File: src/rtl/jtag_tap_registers.sv
// jtag_tap_registers: IR plus BYPASS/IDCODE/USER data registers driven by the decoded TAP state
module jtag_tap_registers #(
  parameter int IR_WIDTH = 4,
  parameter logic [31:0] IDCODE_VALUE = 32'h1500_1687,
  parameter int USER_DR_WIDTH = 8,
  parameter logic [IR_WIDTH-1:0] INSTR_IDCODE = 'h1,
  parameter logic [IR_WIDTH-1:0] INSTR_USER = 'h8
) (
  input  logic                     tck,
  input  logic                     reset,
  input  logic [3:0]               state,
  input  logic                     tdi,
  output logic                     tdo,
  output logic                     tdo_en,
  output logic [IR_WIDTH-1:0]      ir_out,
  output logic                     sel_bypass,
  output logic                     sel_idcode,
  output logic                     sel_user,
  input  logic [USER_DR_WIDTH-1:0] user_dr_in,
  output logic [USER_DR_WIDTH-1:0] user_dr_out,
  output logic                     user_update
);
  typedef enum logic [3:0] {
    TLR, RTI, SEL_DR, CAP_DR, SH_DR, EX1_DR, PAU_DR, EX2_DR,
    UPD_DR, SEL_IR, CAP_IR, SH_IR, EX1_IR, PAU_IR, EX2_IR, UPD_IR
  } tap_state_t;
  localparam logic [IR_WIDTH-1:0] IR_CAP = 'b01;
  logic [IR_WIDTH-1:0]      ir_shift;
  logic                     bypass_sr;
  logic [31:0]              idcode_sr;
  logic [USER_DR_WIDTH-1:0] user_sr;
  logic [USER_DR_WIDTH-1:0] user_shifted;
  logic                     cap_dr;
  logic                     sh_dr;
  assign sel_idcode = ir_out == INSTR_IDCODE;
  assign sel_user   = ir_out == INSTR_USER;
  assign sel_bypass = !sel_idcode && !sel_user;
  assign cap_dr = state == CAP_DR;
  assign sh_dr  = state == SH_DR;
  assign tdo_en = sh_dr || state == SH_IR;
  // built this way so a one-bit USER register still shifts correctly
  always_comb begin
    user_shifted = user_sr >> 1;
    user_shifted[USER_DR_WIDTH-1] = tdi;
  end
  always_comb begin
    tdo = state == SH_IR ? ir_shift[0] :
          !sh_dr         ? 1'b0 :
          sel_idcode     ? idcode_sr[0] :
          sel_user       ? user_sr[0] : bypass_sr;
  end
  always_ff @(posedge tck) begin
    if (reset || state == TLR) begin
      ir_out      <= INSTR_IDCODE;
      ir_shift    <= '0;
      bypass_sr   <= 1'b0;
      idcode_sr   <= IDCODE_VALUE;
      user_sr     <= '0;
      user_update <= 1'b0;
      if (reset) user_dr_out <= '0;
    end else begin
      user_update <= state == UPD_DR && sel_user;
      if (state == CAP_IR) ir_shift <= IR_CAP;
      if (state == SH_IR) ir_shift <= {tdi, ir_shift[IR_WIDTH-1:1]};
      if (state == UPD_IR) ir_out <= ir_shift;
      if (sel_bypass && (cap_dr || sh_dr)) bypass_sr <= sh_dr && tdi;
      if (sel_idcode && cap_dr) idcode_sr <= IDCODE_VALUE;
      if (sel_idcode && sh_dr) idcode_sr <= {tdi, idcode_sr[31:1]};
      if (sel_user && cap_dr) user_sr <= user_dr_in;
      if (sel_user && sh_dr) user_sr <= user_shifted;
      if (sel_user && state == UPD_DR) user_dr_out <= user_sr;
    end
  end
endmodule

File: config.mk
export PLATFORM = asap7
export DESIGN_NAME = jtag_tap_registers
export DESIGN_NICKNAME = d
export VERILOG_FILES = /design/src/rtl/jtag_tap_registers.sv
export SDC_FILE = /design/constraint.sdc
export NUM_CORES = 1
export LEC_CHECK = 0
export BUFFER_PORTS_ARGS = -buffer_cell BUFx2_ASAP7_75t_R
export CORE_MARGIN = 1.5
export CORE_UTILIZATION = 52
export CORNER = WC
export CTS_CLUSTER_DIAMETER = 10
export DETAILED_ROUTE_END_ITERATION = 10
export PLACE_DENSITY_LB_ADDON = 0.12
export SLEW_MARGIN = 25
export SYNTH_ARGS = -nofsm -noshare
export SYNTH_HDL_FRONTEND = slang
export SYNTH_SLANG_ARGS = --single-unit
export TNS_END_PERCENT = 20
File: constraint.sdc
# times in ps, capacitances in fF
create_clock -name tck -period 310 [get_ports tck]
set_input_delay 0 -clock tck [delete_from_list [all_inputs] [get_ports tck]]
set_output_delay 0 -clock tck [all_outputs]
set_load 2 [all_outputs]
# After elaboration in Yosys (flattened, before gate mapping)

Index checks and enable logic that the tools add are counted.

Bits of input ports: 15
Register bits: 58

Eq/ne operators: 9
Mux-type cells: 13
Reduce and logical (&&, ||, !) cells: 19

Operators by type and width:

| operator                                            | count |
|---|---|
| two-way mux 32 bit                                  | 2 |
| two-way mux 8 bit                                   | 5 |
| equality test 4 bit, second input constant          | 5 |
| logical AND 1 bit                                   | 8 |
| two-way mux 4 bit                                   | 2 |
| nonzero test 2 bit                                  | 4 |
| equality test 4 x 1 -> 1 bit, second input constant | 1 |
| equality test 4 x 2 -> 1 bit, second input constant | 1 |
| equality test 4 x 3 -> 1 bit, second input constant | 1 |
| zero test 4 bit                                     | 1 |
| two-way mux 1 bit                                   | 4 |
| logical OR 1 bit                                    | 3 |
| zero test 1 bit                                     | 2 |
| inequality test 2 bit, second input constant        | 1 |
| AND reduction 2 bit                                 | 1 |

# Longest topological paths before layout

Gate-level depths: netlist of the first run.

Depth in word-level cells: 5
Depth in mapped cells: 7
Depth with buffers taken out: 6

# Worst setup path before layout of the first run

OpenSTA, ideal clock, no wires.

Path kind: reg2reg
Start: register ir_out[2]
End: register idcode_sr[22]
Slack: -54.2 ps
Required time: 281.9 ps
Path buffers: 1
Arrival: 336.1 ps
Clock period less this slack: 364.2 ps
Stages on the path, launching flop included: 8
Cell sequence: DFFHQNx1 -> INVx2 -> OR4x1 -> INVx2 -> NAND2x1 -> BUFx6f -> OAI22x1 -> AND2x2

Longest elaborated chain between the ends: 3
Elaborated cells on any way between the ends: 5
Those cells by class: 1 x eq/ne; 1 x mux; 3 x reduce/logical

Ends and longest elaborated chain:

| element                                                         | line   | source |
|---|---|---|
| start: declaration                                              | 15     | `output logic [IR_WIDTH-1:0] ir_out,` |
| start signal: assignment                                        | 65     | `if (state == UPD_IR) ir_out <= ir_shift;` |
| equality test 4 x 1 -> 1 bit *                                  | 35     | `assign sel_idcode = ir_out == INSTR_IDCODE;` |
| logical AND 1 bit, on equally long branches                     | 68, 67 |  |
| two-way mux 32 bit / nonzero test 2 bit (equally long branches) | --     |  |
| end signal: assignment                                          | 68     | `if (sel_idcode && sh_dr) idcode_sr <= {tdi, idcode_sr[31:1]};` |
| end: declaration                                                | 30     | `logic [31:0] idcode_sr;` |

Mark *: on every way between the ends. The rest lies on a longest branch, timed or not.
A chain may end at the register's enable or synchronous reset.

# Worst setup path after layout of the first run

Start: register ir_out[1]
End: output port tdo

Longest elaborated chain between the ends: 5
Elaborated cells on any way between the ends: 6
Those cells by class: 2 x eq/ne; 4 x mux

Ends and longest elaborated chain:

| element             | line | source |
|---|---|---|
| equality test 4 bit | 36   | `assign sel_user = ir_out == INSTR_USER;` |
| two-way mux 1 bit   | 50   | `sel_user ? user_sr[0] : bypass_sr;` |
| two-way mux 1 bit * | 49   | `sel_idcode ? idcode_sr[0] :` |
| two-way mux 1 bit * | 48   | `!sh_dr ? 1'b0 :` |
| two-way mux 1 bit * | 47   | `tdo = state == SH_IR ? ir_shift[0] :` |
| end: declaration    | 13   | `output logic tdo,` |

Marked as above.

==> flow_summary.json, run 1 <==
{
  "grt_pass1_vias": 2379,
  "setup_viol": 54,
  "syn_nets": 279,
  "max_slew_margin_pct": 76.9,
  "yosys_warnings": 1,
  "total_power_uw": 331,
  "finClkSkew_ps": 8.34,
  "synthesis.area_um2": 37.0,
  "dieArea_um2": 131,
  "reg2reg_slack_ps": -87,
  "synth_area_leaders": "DFFHQNx1, OAI22x1, AND2x2",
  "synthCells": 264,
  "worstMarginPinSlew_ps": 73.8,
  "worstHoldStart": "state[3]",
  "wl_per_cell_um": 1.60,
  "synthFlopType": "DFFHQNx1",
  "grt_max_degree": 33,
  "clock_latency_ps": 92,
  "synthArstFlopShare_pct": 0,
  "layout_setup_ws_ps": -103,
  "place_inst": 353,
  "clk_pin_slew_ps": 50,
  "cts_tree": "built",
  "wirelength_um": 645,
  "drc": 0,
  "cp.required_ps": 310,
  "viasPerCell": 6.18,
  "crit_path_start_kind": "register",
  "antennaDiodeCount": 0,
  "cts_buffer_depth": 2,
  "fin_crit_ps": 413,
  "start_util_pct": 54.5,
  "crit_arrival_ps": 413,
  "grt_pass1_wl_um": 1060,
  "criticalPathCategory": "reg -> out",
  "avgSynthCellArea_um2": 0.140,
  "post-place-ws_ps": -42.1,
  "dieHeight_um": 11.4,
  "ant_nets": 0,
  "area_delta_synth_final_pct": 23.6,
  "hold_class": "in -> reg",
  "port_buffers": 32,
  "powerDensity_mw_per_mm2": 7240,
  "leakage_uw": 0.639,
  "yosysTopAreaCell": "DFFHQNx1",
  "dr_total_vias": 2489,
  "report.final.slew_viol_count": 0,
  "yosysSeqAreaShare_pct": 45.8,
  "drive_gt1_share_pct": 46.4,
  "core-area_um2": 67.8,
  "whs_ps": 6.66,
  "drtPass1Iterations": 4,
  "period_share_pct": 133,
  "crit_start": "ir_out[1]$_SDFFE_PP0P_",
  "gp_congestion": 0.528,
  "drv_cap": 0,
  "vdd_drop_max_mv": 1.83,
  "ys_types": 30,
  "clock-sinks": 58,
  "ioPinCount": 33,
  "fp-row-count": 30,
  "hpwl_um": 424,
  "status": "finished with violations",
  "ys_ff_latch": 58,
  "cts_htree_levels": 3,
  "numCtsBuffers": 9,
  "final_nets": 353,
  "final_cell_count_no_fill": 403,
  "fp.dieW_um": 11.4,
  "r2r_start": "ir_out[1]$_SDFFE_PP0P_",
  "grt_overflow_total": 0,
  "fillers": 399,
  "fin_util_pct": 67.4,
  "yosys.area.top_type_share_pct": 45.8,
  "first_iter_violations": 68,
  "gr-usage-all-layers_pct": 6.08,
  "crit_fanout": 2,
  "root_buffer": "BUFx2",
  "critPathCaptureType": "output pin",
  "hold_viol": 0,
  "final_common_cell": "BUFx2",
  "layout_common_cells": "BUFx2, DFFHQNx1, OAI22x1, INVx1, AND2x2",
  "violations": "setup timing",
  "grt_setup_unrepaired": "yes",
  "fmax_mhz": 2420
}
final cells by class:
class                      instances  area (um2)  area share (%)
sequential                        58        16.9            37.0
clock inverter                     3       0.248           0.543
multi-input combinational        147        16.6            36.3
tap                               60        1.75            3.83
clock buffer                      13        1.17            2.55
inverter                          32        1.46            3.19
timing repair buffer              90        7.57            16.6
logic make-up after synthesis:
group	Yosys count	synth area share (%)
AND/OR/NAND/NOR	72	18.2
flip-flops	58	45.8
AO/OA/AOI/OAI	74	25.2
buffers and inverters	60	10.8
path summary, 6_finish.rpt:
check	end	cells after the start
worst max-delay path	tdo	7
worst min-delay path	user_update$_SDFF_PP0_	4
worst max register to register	idcode_sr[8]$_SDFFE_PP0P_	8
worst min register to register	user_dr_out[0]$_SDFFCE_PP0P_	1
report_power, final:
group	total [uW]	leakage, uW	internal [uW]	switching (uW)
clock network	113	0.0213	48.6	63.9
logic	40.8	0.463	20.1	20.3
registers	177	0.155	176	1.34
total	331	0.639	245	85.5
stage by stage:
stage	setup TNS, ps	instance area [um2]
detailed placement	-1874	40.8
floorplan	-1597	37.0
CTS	-3371	45.1
global placement	-1852	40.8
global route	-3745	45.7
finish	-3116	45.7
worst max-delay path: stages (launching register included):
cell and delay [ps]:
DFFHQNx1 94, INVx2 17, OR4x1 67, INVx2 20
BUFx6f 27, AO33x2 41, AO21x1 26, BUFx3 29
cells in the mapped netlist, types with 3 or more instances:
cell	count
NOR2x1	5
AND2x2	24
OA211x2	4
AOI21x1	3
OAI22x1	33
INVx2	4
BUFx6f	4
INVx1	28
BUFx2	13
NAND2x1	23
AO21x1	10
AO32x1	16
AND3x1	7
OA21x2	4
DFFHQNx1	58
BUFx3	9
flip-flops by register name, indices dropped and copies added (netlist names):
| signal | cells |
|---|---|
| user_dr_out | 8 |
| idcode_sr | 32 |
| ir_shift | 4 |
| ir_out | 4 |
| user_update | 1 |
| bypass_sr | 1 |
| user_sr | 8 |
per-layer routing:
| layer | wire length [um] | GRT usage, % | up-vias |
|---|---|---|---|
| M2 | 263 | 12.6 | 1305 |
| M7 | 0 | 0 | - |
| M1 | - | - | 1055 |
| M4 | 36 | 2.15 | 36 |
| M3 | 314 | 12.0 | 93 |
| M5 | 30 | 3.05 | 0 |
| M6 | 0 | 0 | 0 |
what timing repair did:
item / CTS / global route
pin swaps: 8 / 6
endpoints found under the hold margin: 23 / 0
hold buffers: 25 / 0
setup endpoints to repair: 54 / 54
setup buffers: 5 / 3
gates cloned: 1 / 1
resized for setup: 18 / 13
Power figures use the tool's default switching activity.
==> run 2, diff against run 1 <==
- ABC_AREA: not set -> 1
- CORE_UTILIZATION: 52 -> 54
==> run 2 against run 1 <==
The run still ends with setup timing unresolved; maximum frequency increased by 6.9%; synthesized cell count increased by 41%; register-to-register slack improved by 28 ps; worst setup slack improved by 27 ps; core utilization increased by 3.5 points; critical path depth unchanged; via count increased by 32%; design area increased by 26%; sequential share of layout area decreased by 7.7 points; wire length increased by 29%; first-iteration DRC count decreased by 15%; non-clock buffer count increased by 20; highest routed layer unchanged.
==> flow_summary.json, run 2 <==
{
  "layout_setup_ws_ps": -76.5,
  "dieHeight_um": 12.2,
  "start_util_pct": 56.1,
  "cts_buffer_depth": 2,
  "drtPass1Iterations": 2,
  "clk_pin_slew_ps": 51,
  "fin_crit_ps": 387,
  "cts_htree_levels": 3,
  "dr_total_vias": 3291,
  "report.final.slew_viol_count": 0,
  "drv_cap": 0,
  "dieArea_um2": 149,
  "final_common_cell": "BUFx2",
  "port_buffers": 32,
  "yosys_warnings": 1,
  "critPathCaptureType": "output pin",
  "yosysSeqAreaShare_pct": 37.1,
  "synth_commonest_cells": "INVx1, DFFHQNx1, OAI21x1, AOI21x1, NAND2x1",
  "setup_viol": 53,
  "synth_area_leaders": "DFFHQNx1, OAI21x1, AOI21x1",
  "vdd_drop_max_mv": 2.48,
  "yosysTopAreaCell": "DFFHQNx1",
  "cts_tree": "built",
  "drc": 0,
  "crit_arrival_ps": 387,
  "finClkSkew_ps": 9.04,
  "grt_overflow_total": 0,
  "gp_congestion": 0.524,
  "tns_ps": -1721,
  "synthArstFlopShare_pct": 0,
  "numCtsBuffers": 9,
  "multi_input_area_um2": 23.5,
  "clock-sinks": 58,
  "whs_path_depth": 6,
  "criticalPathCategory": "reg -> out",
  "hold_viol": 0,
  "ys_ff_latch": 58,
  "max_slew_margin_pct": 50.4,
  "hpwl_um": 566,
  "wirelength_um": 830,
  "regArea_um2": 16.9,
  "grt_setup_unrepaired": "yes",
  "cp.required_ps": 310,
  "synthFlopType": "DFFHQNx1",
  "antennaDiodeCount": 0,
  "root_buffer": "BUFx2",
  "p_int_uw": 292,
  "status": "finished with violations",
  "wl_per_cell_um": 1.53,
  "hold_class": "in -> reg",
  "first_iter_violations": 58,
  "viasPerCell": 6.07,
  "final_nets": 486,
  "violations": "setup timing",
  "pwr-share-seq_pct": 44.8,
  "reg2regPathDepth": 9,
  "grt_pass1_vias": 3070,
  "gr-usage-all-layers_pct": 7.10,
  "grt_max_degree": 27,
  "fin_area_um2": 57.6,
  "core-area_um2": 81.3,
  "worstMarginPinSlew_ps": 159,
  "combPwrFrac_pct": 15.7,
  "yosys.area.top_type_share_pct": 37.1,
  "period_share_pct": 125,
  "drive_gt1_share_pct": 32.6,
  "fmax_mhz": 2590,
  "post_dp_cell_area_um2": 50.6,
  "clock_latency_ps": 93,
  "grt_pass1_wl_um": 1390,
  "powerDensity_mw_per_mm2": 6870,
  "synthesis.area_um2": 45.6,
  "crit_path_start_kind": "register",
  "synthCells": 372,
  "ant_nets": 0,
  "leakage_uw": 0.770,
  "total_power_uw": 396,
  "avgSynthCellArea_um2": 0.123,
  "layout_common_cells": "BUFx2, INVx1, OAI21x1, DFFHQNx1, AOI21x1",
  "fp-row-count": 33,
  "largest-register": "idcode_sr",
  "ioPinCount": 33,
  "fp.dieW_um": 12.2,
  "routed-wl-m4_um": 62,
  "m2_length_um": 335,
  "crit_fanout": 3,
  "yosysMostFrequentCell": "INVx1",
  "syn_nets": 387,
  "ys_types": 26,
  "largest_reg_flops": 32,
  "fillers": 399,
  "top_regs": "idcode_sr x32, user_dr_out x8, user_sr x8",
  "area_delta_synth_final_pct": 26.4,
  "m3WireLength_um": 402,
  "clkPwrFrac_pct": 39.5,
  "switching_share_pct": 26.0,
  "p_switching_uw": 103
}
## run 2: cell count changes after synthesis, sizes merged, moves of 4 or more
cell	change
OA211	-4
AND2	-19
BUF	-6
AO32	-16
NAND2	+16
OR3	+20
NOR2	+15
INV	+41
AO21	-4
AOI21	+41
OAI21	+57
OAI22	-33
AND3	+5
## run 2: timing repair
action / 4_1_cts / 5_1_grt
resized for setup: 32 / 5
hold endpoints to repair: 27 / 0
setup buffers: 11 / 11
endpoints found under the setup margin: 53 / 53
hold buffers: 29 / 0
pin swaps: 13 / 16
## run 2: layout make-up
cell class	count	share of cell area [%]
multi-input combinational	219	40.8
sequential	58	29.4
timing repair buffer	110	17.2
inverter	73	5.87
clock buffer	15	3.37
tap	66	3.34
clock inverter	1	0.127
## run 2: metal layers
layer | part of all wire [%] | vias up | global-route usage [%]
M3 | 48 | 131 | 13.9
M2 | 40 | 1751 | 15.8
M1 | - | 1380 | -
M6 | 0 | 0 | 0
M5 | 3.5 | 0 | 2.74
M7 | 0 | - | 0
M4 | 7.5 | 29 | 2.13
## run 2: path summary, 6_finish.rpt
path,startpoint,endpoint,slack [ps]
setup reg to reg,ir_out[3]$_SDFFE_PP0P_,user_dr_out[6]$_SDFFCE_PP0P_,-58
setup / recovery,ir_out[0]$_SDFFE_PP1P_,tdo,-77
hold reg to reg,ir_shift[3]$_SDFFE_PP0P_,ir_out[3]$_SDFFE_PP0P_,86
hold / removal,tdi,user_sr[7]$_SDFFE_PP0P_,3
## run 2: kinds of logic after synthesis
logic type	synth area share, %
buffers and inverters	11.8
AND/OR/NAND/NOR	21.8
AO/OA/AOI/OAI	29.3
flip-flops	37.1
## run 2: metrics by stage
stage	setup slack [ps]	hold WS, ps	util, %	cells
finish	-76.5	2.72	70.8	542
global route	-93.4	0.201	70.8	542
detailed placement	-37.3	61.5	62.2	476
global placement	-33.8	60.8	62.2	476
floorplan	-49.4	23.3	-	372
CTS	-79.0	0.358	69.5	531
## run 2: power by group through the flow
stage	Sequential (uW)	Clock, uW	Combinational (uW)
3_3_place_gp	185	0	47.7
5_1_grt	177	163	64.7
4_1_cts	177	157	59.5
3_5_place_dp	185	0	47.8
6_report	177	156	62.1
2_1_floorplan	185	0	37.1
## run 2: critical path, stage by stage, from the launching register on
cell and delay [ps]:
DFFHQNx1 108, NOR2x1 35, NAND2x2 32, INVx3 19, BUFx6f 28, AOI21x1 21, OAI21x1 17, BUFx3 32
==> run 3, diff against run 2 <==
- CELL_PAD_IN_SITES_DETAIL_PLACEMENT: not set -> 1
- CELL_PAD_IN_SITES_GLOBAL_PLACEMENT: not set -> 2
- CORE_UTILIZATION: 54 -> 35
- SETUP_SLACK_MARGIN: not set -> 15.0
- SLEW_MARGIN: 25 -> 40
==> run 3 against run 2 <==
The flow still finishes with violations (setup timing); critical endpoint unchanged; count of clock-buffer cells in the layout unchanged; highest routed layer unchanged; combinational power increased by 11%; critical path depth increased by 1; wire length increased by 6.9%; sequential share of layout area decreased by 0.35 points; via count decreased by 2.9%.
==> flow_summary.json, run 3 (same netlist as run 2, synthesis figures left out) <==
{
  "crit_path_start_kind": "register",
  "top_layer": "M5",
  "period_share_pct": 124,
  "leakage_uw": 0.786,
  "drc": 0,
  "dr_total_vias": 3196,
  "powerDensity_mw_per_mm2": 6740,
  "final_nets": 484,
  "max_slew_margin_pct": 51.6,
  "crit_path_max_incr_delay_ps": 95,
  "worstMarginPinSlew_ps": 155,
  "routed-wl-m4_um": 42,
  "viasPerCell": 5.76,
  "clk_pin_slew_ps": 30,
  "hpwl_um": 642,
  "dieHeight_um": 14.4,
  "fp.dieW_um": 14.4,
  "grt_pass1_wl_um": 1490,
  "setup_viol": 52,
  "wirelength_um": 887,
  "start_util_pct": 36.1,
  "crit_arrival_ps": 386,
  "report.final.slew_viol_count": 0,
  "drive_gt1_share_pct": 31.9,
  "area_delta_synth_final_pct": 27.9,
  "vdd_drop_max_mv": 2.13,
  "cts_htree_levels": 3,
  "status": "finished with violations",
  "port_buffers": 32,
  "hold_class": "in -> reg",
  "reg2reg_slack_ps": -54,
  "cp.required_ps": 310,
  "cp_cell_sequence": "BUFx3 -> NOR2x2 -> NAND2x2 -> BUFx6f -> NAND2x1 -> AOI21x1 -> OAI21x1 -> BUFx3",
  "violations": "setup timing",
  "ioPinCount": 33,
  "grt_pass1_vias": 3331,
  "antennaDiodeCount": 0,
  "largest-register": "idcode_sr",
  "finClkSkew_ps": 5.26,
  "grt_setup_unrepaired": "yes",
  "critPathCaptureType": "output pin",
  "root_buffer": "BUFx4",
  "drv_cap": 0,
  "m2_length_um": 368,
  "cts_buffer_depth": 2,
  "m3WireLength_um": 449,
  "gp_congestion": 0.507,
  "drtPass1Iterations": 2,
  "hold_viol": 0,
  "fmax_mhz": 2590,
  "fp-row-count": 41,
  "clock_latency_ps": 89,
  "post_dp_cell_area_um2": 51.7,
  "gr-usage-all-layers_pct": 5.51,
  "first_iter_violations": 22,
  "cpMostUsedCell": "BUFx3",
  "grt_overflow_total": 0,
  "numCtsBuffers": 9,
  "clock-sinks": 58,
  "wl_per_cell_um": 1.60,
  "criticalPathCategory": "reg -> out",
  "cts_tree": "built",
  "layout_common_cells": "BUFx2, INVx1, OAI21x1, DFFHQNx1, AOI21x1",
  "tns_ps": -2133,
  "core-area_um2": 126,
  "dieArea_um2": 208,
  "fin_crit_ps": 385,
  "slowest_stage": "DFFHQNx1",
  "crit_fanout": 3,
  "whs_ps": 7.31,
  "top_regs": "idcode_sr x32, user_dr_out x8, user_sr x8",
  "largest_reg_flops": 32,
  "layout_setup_ws_ps": -75.5,
  "final_common_cell": "BUFx2",
  "ant_nets": 0,
  "fin_area_um2": 58.3,
  "fillers": 884,
  "grt_max_degree": 29
}
==> run 3: cell types whose count changed in the layout (fill, tap and decap cells not counted), sizes merged <==
cell / change
BUF: -2
INV: -1
==> run 3: routing by layer <==
metal	GRT usage [%]	up-vias
M4	1.89	28
M3	11.4	72
M7	0	-
M5	2.29	0
M2	11.3	1721
M1	-	1375
M6	0	0
==> run 3: through the flow <==
step                      utilization (%)  setup WS [ps]  instances  total power, uW
final                                46.2          -75.5        555              393
after global routing                 46.2          -98.6        555              406
after CTS                            45.6          -82.0        549              393
after detailed placement             41.0          -41.0        499              237
after global placement               41.0          -37.1        499              236
after floorplan                         -          -49.4        372              222
==> run 3: worst paths after layout <==
kind	cells after the start	end	start
hold / removal	4	ir_out[3]$_SDFFE_PP0P_	state[3]
setup reg to reg	7	idcode_sr[3]$_SDFFE_PP0P_	ir_out[0]$_SDFFE_PP1P_
hold reg to reg	1	ir_out[2]$_SDFFE_PP0P_	ir_shift[2]$_SDFFE_PP0P_
setup / recovery	8	tdo	ir_out[3]$_SDFFE_PP0P_
==> run 3: where the power goes <==
| group | internal (uW) | total (uW) | switching [uW] |
|---|---|---|---|
| clock | 83.8 | 146 | 61.9 |
| combinational | 32.1 | 68.7 | 36.1 |
| sequential | 177 | 178 | 1.20 |
| total | 293 | 393 | 99.2 |
==> run 3: area by class of cell <==
class,count,area [um2],area share (%)
Tap cell,82,2.39,4.10
Sequential cell,58,16.9,29.0
Multi-Input combinational cell,219,23.4,40.1
Inverter,73,3.40,5.83
Clock buffer,15,1.84,3.15
Timing Repair Buffer,108,10.4,17.8
==> run 3: timing repair <==
action                                  4_1_cts  5_1_grt
setup buffers                                 9        3
hold buffers                                 26        2
cloned                                        0        1
endpoints found under the setup margin       54       54
resized for setup                            39        8
pin swaps                                    14        2
endpoints found under the hold margin        24        2
==> run 3: worst max-delay path: cells and delay by family, from the launching register on <==
kind | cells | cell delay (ps)
AND/OR/NAND/NOR | 3 | 53
flip-flops | 1 | 95
AO/OA/AOI/OAI | 2 | 44
buffers and inverters | 3 | 103
